--- src/rtl/soc_mmio_pkg.sv ---
// Shared constants for the SoC data-side MMIO bridge: the register offsets
// inside the 256-byte window and the bit layout of the STATUS register.
package soc_mmio_pkg;

    localparam logic [7:0] OFF_TX       = 8'h00;
    localparam logic [7:0] OFF_STATUS   = 8'h04;
    localparam logic [7:0] OFF_CYCLE_LO = 8'h08;
    localparam logic [7:0] OFF_CYCLE_HI = 8'h0C;
    localparam logic [7:0] OFF_TOHOST   = 8'h10;

    localparam int STATUS_FULL_BIT  = 0;
    localparam int STATUS_EMPTY_BIT = 1;
    localparam int STATUS_COUNT_LSB = 8;

endpackage

--- src/rtl/sync_fifo.sv ---
// First-word-fall-through synchronous FIFO. Read/write pointers carry one
// extra wrap bit so that full and empty are told apart without a counter.
module sync_fifo #(
    parameter int WIDTH = 8,
    parameter int DEPTH = 16
) (
    input  logic                     clk,
    input  logic                     reset,
    input  logic                     push,
    input  logic                     pop,
    input  logic [WIDTH-1:0]         din,
    output logic [WIDTH-1:0]         dout,
    output logic                     full,
    output logic                     empty,
    output logic [$clog2(DEPTH):0]   count
);
    localparam int AW = $clog2(DEPTH);

    logic [WIDTH-1:0] mem_q [DEPTH];
    logic [AW:0]      wr_ptr_q, wr_ptr_d;
    logic [AW:0]      rd_ptr_q, rd_ptr_d;
    logic             do_push, do_pop;

    always_comb begin
        empty    = (wr_ptr_q == rd_ptr_q);
        full     = (wr_ptr_q[AW] != rd_ptr_q[AW]) && (wr_ptr_q[AW-1:0] == rd_ptr_q[AW-1:0]);
        count    = wr_ptr_q - rd_ptr_q;
        do_pop   = pop && !empty;
        // A full FIFO still takes a push when a pop frees the head slot on the same edge.
        do_push  = push && (!full || do_pop);
        wr_ptr_d = wr_ptr_q + (AW+1)'(do_push);
        rd_ptr_d = rd_ptr_q + (AW+1)'(do_pop);
        dout     = empty ? '0 : mem_q[rd_ptr_q[AW-1:0]];
    end

    always_ff @(posedge clk) begin
        if (reset) begin
            wr_ptr_q <= '0;
            rd_ptr_q <= '0;
        end else begin
            wr_ptr_q <= wr_ptr_d;
            rd_ptr_q <= rd_ptr_d;
            if (do_push) begin
                mem_q[wr_ptr_q[AW-1:0]] <= din;
            end
        end
    end

endmodule

--- src/rtl/soc_mmio_bridge.sv ---
// CPU data-port bridge: plain memory pass-through plus a 256-byte MMIO window
// holding a console TX FIFO, a 64-bit cycle counter and the tohost exit register.
module soc_mmio_bridge
    import soc_mmio_pkg::*;
#(
    parameter int              XLEN      = 32,
    parameter logic [XLEN-1:0] MMIO_BASE = 32'hFFFF_0000,
    parameter int              TX_DEPTH  = 16
) (
    input  logic              clk,
    input  logic              reset,
    input  logic [XLEN-1:0]   cpu_addr,
    input  logic [XLEN-1:0]   cpu_wdata,
    input  logic              cpu_we,
    input  logic              cpu_re,
    input  logic [XLEN/8-1:0] cpu_be,
    output logic [XLEN-1:0]   cpu_rdata,
    output logic              cpu_ready,
    output logic [XLEN-1:0]   mem_addr,
    output logic [XLEN-1:0]   mem_wdata,
    output logic [XLEN/8-1:0] mem_be,
    output logic              mem_we,
    input  logic [XLEN-1:0]   mem_rdata,
    output logic              con_valid,
    output logic [7:0]        con_data,
    input  logic              con_ready,
    output logic              halt,
    output logic [XLEN-1:0]   exit_code
);
    localparam int CW = $clog2(TX_DEPTH) + 1;

    logic            is_mmio, rd, tx_wr, tx_pop;
    logic [7:0]      offset;
    logic            tx_full, tx_empty;
    logic [CW-1:0]   tx_count;
    logic [XLEN-1:0] status;

    logic [63:0]     cycle_q, cycle_d;
    logic [31:0]     hi_snap_q, hi_snap_d;
    logic            halt_q, halt_d;
    logic [XLEN-1:0] exit_code_q, exit_code_d;

    always_comb begin
        is_mmio = (cpu_addr[XLEN-1:8] == MMIO_BASE[XLEN-1:8]);
        offset  = cpu_addr[7:0];
        // A strobe with both we and re set is a write.
        rd      = cpu_re && !cpu_we;
        tx_wr   = is_mmio && (offset == OFF_TX) && cpu_we && cpu_be[0] && !halt_q;
        tx_pop  = !tx_empty && con_ready;

        mem_addr  = cpu_addr;
        mem_wdata = cpu_wdata;
        mem_be    = cpu_be;
        mem_we    = !is_mmio && cpu_we && !halt_q;
        cpu_ready = !(tx_wr && tx_full && !tx_pop);

        status                               = '0;
        status[STATUS_FULL_BIT]              = tx_full;
        status[STATUS_EMPTY_BIT]             = tx_empty;
        status[STATUS_COUNT_LSB +: 8]        = 8'(tx_count);

        cpu_rdata = mem_rdata;
        if (is_mmio) begin
            case (offset)
                OFF_STATUS:   cpu_rdata = status;
                OFF_CYCLE_LO: cpu_rdata = XLEN'(cycle_q[31:0]);
                OFF_CYCLE_HI: cpu_rdata = XLEN'(hi_snap_q);
                OFF_TOHOST:   cpu_rdata = exit_code_q;
                default:      cpu_rdata = '0;
            endcase
        end

        cycle_d   = halt_q ? cycle_q : cycle_q + 64'd1;
        // The high half is frozen at the LO read so a LO/HI pair never tears across a carry.
        hi_snap_d = (is_mmio && rd && offset == OFF_CYCLE_LO) ? cycle_q[63:32] : hi_snap_q;

        halt_d      = halt_q;
        exit_code_d = exit_code_q;
        if (is_mmio && cpu_we && offset == OFF_TOHOST && !halt_q) begin
            halt_d      = 1'b1;
            exit_code_d = cpu_wdata;
        end
    end

    always_ff @(posedge clk) begin
        if (reset) begin
            cycle_q     <= '0;
            hi_snap_q   <= '0;
            halt_q      <= 1'b0;
            exit_code_q <= '0;
        end else begin
            cycle_q     <= cycle_d;
            hi_snap_q   <= hi_snap_d;
            halt_q      <= halt_d;
            exit_code_q <= exit_code_d;
        end
    end

    sync_fifo #(.WIDTH(8), .DEPTH(TX_DEPTH)) u_tx_fifo (
        .clk   (clk),
        .reset (reset),
        .push  (tx_wr),
        .pop   (tx_pop),
        .din   (cpu_wdata[7:0]),
        .dout  (con_data),
        .full  (tx_full),
        .empty (tx_empty),
        .count (tx_count)
    );

    assign con_valid = !tx_empty;
    assign halt      = halt_q;
    assign exit_code = exit_code_q;

endmodule

--- config.mk ---
export PLATFORM = asap7
export DESIGN_NAME = soc_mmio_bridge
export DESIGN_NICKNAME = d
export VERILOG_FILES = /design/src/rtl/soc_mmio_pkg.sv /design/src/rtl/sync_fifo.sv /design/src/rtl/soc_mmio_bridge.sv
export SDC_FILE = /design/constraint.sdc
export NUM_CORES = 1
export LEC_CHECK = 0
export BUFFER_PORTS_ARGS = -buffer_cell BUFx3_ASAP7_75t_R
export CORE_ASPECT_RATIO = 0.5
export CORE_MARGIN = 2
export CORE_UTILIZATION = 55
export CORNER = TC
export CTS_CLUSTER_SIZE = 8
export DETAILED_ROUTE_END_ITERATION = 8
export GPL_TIMING_DRIVEN = 1
export PLACE_DENSITY_LB_ADDON = 0.1
export SYNTH_ARGS = -nofsm -noshare
export SYNTH_HDL_FRONTEND = slang
export SYNTH_SLANG_ARGS = --single-unit
--- constraint.sdc ---
# times in ps, capacitances in fF
create_clock -name clk -period 900 [get_ports clk]
set_input_delay 180 -clock clk [delete_from_list [all_inputs] [get_ports clk]]
set_output_delay 180 -clock clk [all_outputs]
set_load 2 [all_outputs]
==> impl_metrics.toml, run 1 <==
[run_status]
status = "finished, violations left"
violations = "max-slew violations"

[clocking]
h-tree-depth = 2
root_buffer = "BUFx8"
cts_tree = "built"
cts-buffers-inserted = 39
clkLatencyLatePin_ps = 90
clock-sinks = 267
post-cts-setup-buffers = 0
path_clk_slew_ps = 10
max-clock-path-buffers = 3
ctsHoldBuffers = 0
cts_resized = 0

[hold_path]
hp-class = "reg -> reg"

[floorplanning]
dieArea_um2 = 558.2
die_width_um = 31.47
initial_core_util = 0.5615
rows = 50
dieHeight_um = 17.74
fp.coreArea_um2 = 369.6
ios = 249

[drt]
wl_um = 5176
via_per_inst = 8.067
wl_per_cell_um = 2.718
drt_iter0_markers = 355
ant_nets = 0
vias = 15360
drc = 0
first_pass_iters = 4

[logic_synthesis]
syn-cell-area_um2 = 207.5
synth.most_common_cell = "DFFHQNx1"
synth_seq_cells = 267
syn_nets = 1768
yosysSeqAreaShare = 0.3751
synth_cells = 1661
yosys.area.top_type = "DFFHQNx1"
ys_types = 35
synthArstFlopShare = 0
synth_area_leaders = "DFFHQNx1, NAND2x1, OA21x2"
avgSynthCellArea_um2 = 0.1250
synth_ff_type = "DFFHQNx1"
synth_common_cells = "DFFHQNx1, NAND2x1, BUFx2"
yosysWarnings = 1
yosys.area.top_type_share = 0.3751

[setup_path]
slowest_stage = "DFFHQNx1"
start_kind = "flip-flop"
critPathArrivalTime_ps = 592
critPathMaxStageDelay_ps = 123
crit_path_frequent_cell = "FAx1"
crit_fanout = 20
crit_type = "reg -> out"
cp_cell_sequence = "INVx1, FAx1, FAx1, OAI22x1, OR3x1, OA21x2, BUFx3"
cp.required_ps = 720
crit_path_end_kind = "output port"

[power]
powerDensity_nw_per_um2 = 3694
leakage_nw = 248.0
peakVddDrop_uv = 2678

[global_route]
grt-ovfl-total = 0
grt_max_degree = 129
grt_usage = 0.1076
grt_pass1_wl_um = 7865
grt_pass1_vias = 14290

[finish]
postLayoutCoreUtil = 0.6289
drive_gt1_frac = 0.4348
area_delta_synth_final_pct = 11.99
diodes = 0
fill_cells = 1941
fin_nets = 1876

[sta]
worstMarginPinSlew_ps = 413.5
max_clock_freq_mhz = 1296
setup_tns_ps = 0
period_share = 0.8577
finalSetupViolCount = 0
max_slew_margin = -0.2922
min_period_ps = 771.9
rsz0062_at_grt = "no"
skew_ps = 9.390
hold_viol_final = 0
drv_slew = 74

[placement]
port_buffers = 242
gp_congestion = 0.5797
dp_hpwl_um = 3662

[run]
cap_violations = 0
## state kept, by name, indices dropped and copies added (netlist names)
register,cells
cycle_q,64
exit_code,32
halt,1
hi_snap_q,32
u_tx_fifo.mem_q,128
u_tx_fifo.rd_ptr_q,5
u_tx_fifo.wr_ptr_q,5
## final cells by class
class                           instances  area (µm²)  area share
Tap cell                              126       3.674     0.01581
Multi-Input combinational cell       1059       108.7      0.4678
Inverter                              151       6.634     0.02854
Timing Repair Buffer                  251       22.07     0.09497
Sequential cell                       267       77.89      0.3351
Clock buffer                           50       13.44     0.05783
## power breakdown
part / internal [mW] / total [mW] / switching [mW]
sequential: 0.356 / 0.356 / 0.000508
clock: 0.309 / 0.464 / 0.155
combinational: 0.0197 / 0.0384 / 0.0185
## cells by family after synthesis
family / after synthesis / synth area share
AOI/OAI and AO/OA: 353 / 0.1928
xor gates and xnor gates: 62 / 0.04798
adders and majority gates: 4 / 0.003231
buffers and inverters: 335 / 0.1010
DFF: 267 / 0.3751
and+or+nand+nor: 640 / 0.2798
## path summary, 6_finish.rpt
kind,from,slack (ps),cells after the start,to
hold / removal,u_tx_fifo.mem_q[11][2],66,2,u_tx_fifo.mem_q[11][2]
hold reg to reg,u_tx_fifo.mem_q[11][2],66,2,u_tx_fifo.mem_q[11][2]
setup / recovery,u_tx_fifo.rd_ptr_q[1],128,7,cpu_rdata[10]
setup reg to reg,u_tx_fifo.rd_ptr_q[1],432,6,u_tx_fifo.mem_q[12][5]
## cells in the final DEF (no fill, tap or decap), drive strengths merged
| cell | netlist | final |
|---|---|---|
| OA222 | 1 | 1 |
| NAND2 | 239 | 239 |
| AO211 | 2 | 2 |
| DFFHQN | 267 | 267 |
| OA21 | 167 | 167 |
| OR4 | 57 | 57 |
| OR3 | 128 | 128 |
| AOI21 | 2 | 2 |
| NOR3 | 1 | 1 |
| AO21 | 1 | 1 |
| AND3 | 40 | 40 |
| NOR2 | 34 | 34 |
| XOR2 | 24 | 24 |
| OA22 | 1 | 1 |
| OAI21 | 15 | 15 |
| INV | 151 | 151 |
| BUF | 184 | 301 |
| OAI22 | 33 | 33 |
| FA | 2 | 2 |
| AND5 | 1 | 1 |
| OR2 | 49 | 49 |
| AND2 | 52 | 52 |
| AND4 | 4 | 4 |
| XNOR2 | 38 | 38 |
| OA211 | 130 | 130 |
| AOI22 | 1 | 1 |
| MAJ | 2 | 2 |
| OR5 | 35 | 35 |
## worst max-delay path, delay by kind of cell (launching register included)
family          cells  cell delay (ps)
buf+inv             2              139
fa+ha+maj           2              159
flops               1              123
simple gates        1               26
compound gates      2               51
## per-layer routing
| layer | GRT usage | up-vias | wire length, µm |
|---|---|---|---|
| M3 | 0.2218 | 1022 | 2509 |
| M5 | 0.03662 | 4 | 295 |
| M2 | 0.2319 | 8249 | 1862 |
| M1 | - | 5789 | - |
| M4 | 0.03281 | 296 | 507 |
| M7 | 0 | - | 0 |
| M6 | 0.0001078 | 0 | 0 |
## through the flow
stage	hold slack [ps]	instances	area (µm²)	total power [mW]	worst slack, ps
floorplan	64.30	1661	207.5	0.3827	284.0
global placement	65.46	1854	219.0	0.4024	184.3
detailed placement	65.32	1854	219.0	0.4025	174.7
CTS	66.00	1904	232.4	0.8595	133.9
global route	67.00	1904	232.4	0.8737	116.6
finish	65.88	1904	232.4	0.8586	128.1
Note: power is estimated with default switching activity, not from simulation.
==> run 2, diff against run 1 <==
--- a/config.mk
+++ b/config.mk
@@ -8,7 +8,7 @@
 export BUFFER_PORTS_ARGS = -buffer_cell BUFx3_ASAP7_75t_R
 export CORE_ASPECT_RATIO = 0.5
 export CORE_MARGIN = 2
-export CORE_UTILIZATION = 55
+export CORE_UTILIZATION = 52
 export CORNER = TC
 export CTS_CLUSTER_SIZE = 8
 export DETAILED_ROUTE_END_ITERATION = 8
==> constraint.sdc (replaced) <==
# times in ps, capacitances in fF
create_clock -name clk -period 620 [get_ports clk]
set_input_delay 124 -clock clk [delete_from_list [all_inputs] [get_ports clk]]
set_output_delay 124 -clock clk [all_outputs]
set_load 2 [all_outputs]
==> run 2 against run 1 <==
Effect of this change: flip-flop and latch count is the same; critical path depth down 1; the flow now finishes without violations; sequential share of layout area fell by 0.067 points; combinational power is 45% higher; non-clock buffer count up 9; wire length decreased by 0.12%; critical path type unchanged; worst hold slack got worse by 7.2 ps; critical endpoint is now con_data[1]; clock power increased by 41%; count of clock-buffer cells in the layout down 2.
==> impl_metrics.toml, run 2 (synthesized netlist as in run 1, its figures left out) <==
[setup_path]
path_buf_inv = 2
critPathArrivalTime_ps = 465
timing.rr.start = "u_tx_fifo.rd_ptr_q[3]"
crit_fanout = 32
start_kind = "flip-flop"
r2r_end = "u_tx_fifo.mem_q[6][6]"
cp_cell_sequence = "INVx1, OA211x2, OR3x1, AND3x1, OA21x2, BUFx3"
crit_path_end_kind = "output port"
crit_family = "buffers and inverters"
critPathMaxStageDelay_ps = 97
worst-r2r-cell-count = 6
ff2ff_setup_slack_ps = 176
crit_type = "reg -> out"
slowest_stage = "INVx1"
cp.required_ps = 496

[clocking]
cts-buffers-inserted = 39
path_clk_slew_ps = 10
post-cts-setup-buffers = 0
clkLatencyLatePin_ps = 88
h-tree-depth = 2
max-clock-path-buffers = 3
cts_resized = 0
cts_tree = "built"
clock-sinks = 267
root_buffer = "BUFx8"
ctsHoldBuffers = 0

[finish]
drive_gt1_frac = 0.4373
postLayoutCoreUtil = 0.6000
final_cells = 1914
layout_commonest_cell = "DFFHQNx1"
mostFrequentLayoutCells = "DFFHQNx1, BUFx3, NAND2x1, OA21x2, INVx1"
area_delta_synth_final_pct = 12.22
largest_reg_flops = 128
design_area_um2 = 232.9
fin_nets = 1885
diodes = 0

[global_route]
grt_usage = 0.1030
grt_pass1_wl_um = 7761
grt_pass1_vias = 14280
grt_max_degree = 129
grt-ovfl-total = 0

[floorplanning]
rows = 51
initial_core_util = 0.5347
die_width_um = 32.25
dieHeight_um = 18.13
dieArea_um2 = 584.7
fp.coreArea_um2 = 388.1
ios = 249

[drt]
via_per_inst = 8.098
ant_nets = 0
dr_wl_m3_um = 2478
dr_wl_m4_um = 483
wl_m2_um = 1887
wl_um = 5170
vias = 15500
drc = 0
drt_iter0_markers = 449
first_pass_iters = 4
wl_per_cell_um = 2.701

[power]
powerDensity_nw_per_um2 = 5269
p_seq_frac = 0.421
swShare = 0.2061
p_clk_frac = 0.533
leakage_nw = 249.4
comb_power_share = 0.045
internal-power_mw = 0.9740
peakVddDrop_uv = 2427
power.switching_mw = 0.2529

[sta]
setup_ws_ps = 31.12
drv_slew = 0
setup_tns_ps = 0
rsz0062_at_grt = "no"
max_slew_margin = 0.3251
hold_viol_final = 0
period_share = 0.9498
min_period_ps = 588.9
worstMarginPinSlew_ps = 216.0
max_clock_freq_mhz = 1698
finalSetupViolCount = 0
skew_ps = 8.395

[placement]
dp_hpwl_um = 3700
port_buffers = 242
dpl_worst_slack_ps = 55.54
gp_congestion = 0.5844
placedInstanceArea_um2 = 220.0
dpl.cell_count = 1865

[run]
cap_violations = 0

[hold_path]
hold_start = "reset"
whs_endpoint = "cycle_q[52]"
hold_depth = 2
hp-class = "in -> reg"

[run_status]
status = "complete, no violations"
## run 2: power groups by stage
stage          Combinational (mW)  Clock (mW)  Sequential (mW)
2_1_floorplan              0.0274           0            0.528
3_3_place_gp               0.0560           0            0.528
3_5_place_dp               0.0562           0            0.528
4_1_cts                    0.0564       0.657            0.517
5_1_grt                    0.0580       0.678            0.516
6_report                   0.0557       0.654            0.517
## run 2: layout make-up
class	count	area, µm²
Tap cell	128	3.732
Inverter	151	6.634
Timing Repair Buffer	260	22.98
Clock buffer	48	12.80
Sequential cell	267	77.89
Multi-Input combinational cell	1059	108.7
Fill cell	2068	155.2
Clock inverter	1	0.1458
## run 2: worst reg2reg max path, stage by stage, from the launching register on
cell and delay, ps:
DFFHQNx1 100, XNOR2x2 51, AND5x1 34, AND2x2 42, OR4x1 98, OR3x1 73, OA21x2 36
## run 2: worst max-delay path by stage
stage | start | end | slack (ps) | cells after the start
global placement | cpu_addr[1] | cpu_rdata[12] | 59 | 8
global route | u_tx_fifo.rd_ptr_q[2] | con_data[1] | 14 | 6
floorplan | cpu_addr[1] | cpu_rdata[0] | 116 | 9
detailed placement | cpu_addr[1] | cpu_rdata[12] | 56 | 8
CTS | u_tx_fifo.rd_ptr_q[2] | con_data[2] | 29 | 6
finish | u_tx_fifo.rd_ptr_q[2] | con_data[1] | 31 | 6
## run 2: per-stage QoR
step                      hold WS [ps]  power, mW
final                            58.63      1.227
after global routing             53.67      1.252
after CTS                        55.27      1.230
after detailed placement         65.32     0.5844
after global placement           65.50     0.5842
after floorplan                  64.30     0.5554
## run 2: metal layers
metal / global-route usage / share of wire / vias to the layer above
M7: 0 / 0 / -
M6: 0.0002060 / 0 / 0
M5: 0.03336 / 0.062 / 4
M4: 0.02813 / 0.093 / 289
M3: 0.2126 / 0.48 / 1050
M2: 0.2265 / 0.36 / 8350
M1: - / - / 5807
==> run 3, diff against run 2 <==
--- a/config.mk
+++ b/config.mk
@@ -8,7 +8,7 @@
 export BUFFER_PORTS_ARGS = -buffer_cell BUFx3_ASAP7_75t_R
 export CORE_ASPECT_RATIO = 0.5
 export CORE_MARGIN = 2
-export CORE_UTILIZATION = 52
+export CORE_UTILIZATION = 45
 export CORNER = TC
 export CTS_CLUSTER_SIZE = 8
 export DETAILED_ROUTE_END_ITERATION = 8
==> constraint.sdc (replaced) <==
# times in ps, capacitances in fF
create_clock -name clk -period 730 [get_ports clk]
set_input_delay 146 -clock clk [delete_from_list [all_inputs] [get_ports clk]]
set_output_delay 146 -clock clk [all_outputs]
set_load 2 [all_outputs]
==> run 3 against run 2 <==
Effect of this change: cell area rose by 0.21%; count of clock-buffer cells in the layout is 2 higher; worst setup slack improved by 39 ps; global-route usage decreased by 1.1 points; worst hold slack improved by 7.1 ps; die area grew 13%; wire length rose by 0.95%; clock power decreased by 13%; flip-flop and latch count unchanged; non-clock buffer count decreased by 2; cell count grew 0.47%.
==> impl_metrics.toml, run 3 (synthesized netlist as in run 1, its figures left out) <==
[run_status]
status = "complete, no violations"

[sta]
skew_ps = 10.52
finalSetupViolCount = 0
period_share = 0.9046
max_clock_freq_mhz = 1514
max_slew_margin = 0.1897
hold_viol_final = 0
drv_slew = 0
whs_ps = 65.78
setup_tns_ps = 0
rsz0062_at_grt = "no"
min_period_ps = 660.3
worstMarginPinSlew_ps = 259.3

[floorplanning]
rows = 55
initial_core_util = 0.4614
die_width_um = 34.37
dieArea_um2 = 659.4
dieHeight_um = 19.19
ios = 249
fp.coreArea_um2 = 449.9

[global_route]
grt-ovfl-total = 0
grt_usage = 0.09154
grt_pass1_wl_um = 7824
grt_max_degree = 107
grt_pass1_vias = 14320

[setup_path]
worst-r2r-cell-count = 6
cp.required_ps = 584
r2r_end = "u_tx_fifo.mem_q[15][1]"
ff2ff_setup_slack_ps = 251
crit_path_end_kind = "output port"
crit_type = "reg -> out"
critPathArrivalTime_ps = 514
start_kind = "flip-flop"
timing.rr.start = "u_tx_fifo.rd_ptr_q[1]"
cp-endpoint = "cpu_rdata[10]"
crit_fanout = 20
critPathLaunch = "u_tx_fifo.rd_ptr_q[1]"

[clocking]
max-clock-path-buffers = 3
h-tree-depth = 2
post-cts-setup-buffers = 0
cts-buffers-inserted = 39
cts_tree = "built"
clock-sinks = 267
path_clk_slew_ps = 10
root_buffer = "BUFx8"
cts_resized = 0
ctsHoldBuffers = 0
clkLatencyLatePin_ps = 92

[placement]
port_buffers = 242
dpl.cell_count = 1873
dp_hpwl_um = 3816
gp_congestion = 0.5659
placedInstanceArea_um2 = 220.0

[drt]
first_pass_iters = 4
wl_m2_um = 1948
drt_iter0_markers = 338
dr_wl_m4_um = 369
wl_per_cell_um = 2.714
vias = 15200
drc = 0
dr_wl_m3_um = 2575
ant_nets = 0
wl_um = 5219
via_per_inst = 7.904

[finish]
fill_cells = 2272
diodes = 0
area_delta_synth_final_pct = 12.46
multi_input_area_um2 = 108.7
mostFrequentLayoutCells = "DFFHQNx1, BUFx3, NAND2x1, OA21x2, INVx1"
final_cells = 1923
final-seq-area_um2 = 77.89
fin_nets = 1883
design_area_um2 = 233.4
drive_gt1_frac = 0.4370
layout_commonest_cell = "DFFHQNx1"
largest_reg_flops = 128

[power]
comb_power_share = 0.044
leakage_nw = 249.5
p_clk_frac = 0.541
peakVddDrop_uv = 1737
p_seq_frac = 0.415
internal-power_mw = 0.8442
power.switching_mw = 0.2142
powerDensity_nw_per_um2 = 4536
swShare = 0.2023

[hold_path]
hp-class = "reg -> reg"
hold_start = "u_tx_fifo.mem_q[5][7]"

[run]
cap_violations = 0
## run 3: critical path, cell delays in order (launching register included)
cell	delay, ps
DFFHQNx1	124
INVx1	22
BUFx3	41
FAx1	46
FAx1	93
OAI22x1	31
OR3x1	22
OA21x2	22
BUFx3	19
## run 3: worst min path at each step
stage | endpoint | slack [ps] | cells after the start
2_1_floorplan | u_tx_fifo.mem_q[11][0] | 64 | 2
3_3_place_gp | u_tx_fifo.mem_q[9][3] | 65 | 2
3_5_place_dp | u_tx_fifo.mem_q[15][4] | 65 | 2
4_1_cts | u_tx_fifo.mem_q[15][4] | 66 | 2
5_1_grt | u_tx_fifo.mem_q[15][4] | 67 | 2
6_report | u_tx_fifo.mem_q[5][7] | 66 | 2
## run 3: per-layer routing
layer,GRT usage,share of wire
M2,0.1922,0.37
M3,0.1966,0.49
M4,0.02379,0.071
M5,0.03099,0.062
M6,0,0
M7,0,0
## run 3: power groups by stage
stage                     Sequential (mW)  Combinational [mW]  Clock (mW)
after global routing                0.439              0.0490       0.591
after detailed placement            0.449              0.0476           0
after CTS                           0.439              0.0476       0.575
final                               0.439              0.0470       0.572
after floorplan                     0.448              0.0233           0
after global placement              0.449              0.0474           0
## run 3: final cells by class
cell class	instances	area share
repair buffers	258	0.09720
inverters	151	0.02842
flip-flops and latches	267	0.3337
clock buffers	50	0.05760
well taps	138	0.01724
multi-input cells	1059	0.4658
## run 3: metrics by stage
step / util / power [mW] / setup WS [ps]
after global routing: 0.5188 / 1.079 / 48.84
after floorplan: - / 0.4717 / 182.0
after detailed placement: 0.4889 / 0.4962 / 114.5
final: 0.5188 / 1.059 / 69.65
after global placement: 0.4889 / 0.4959 / 117.8
after CTS: 0.5188 / 1.062 / 65.21
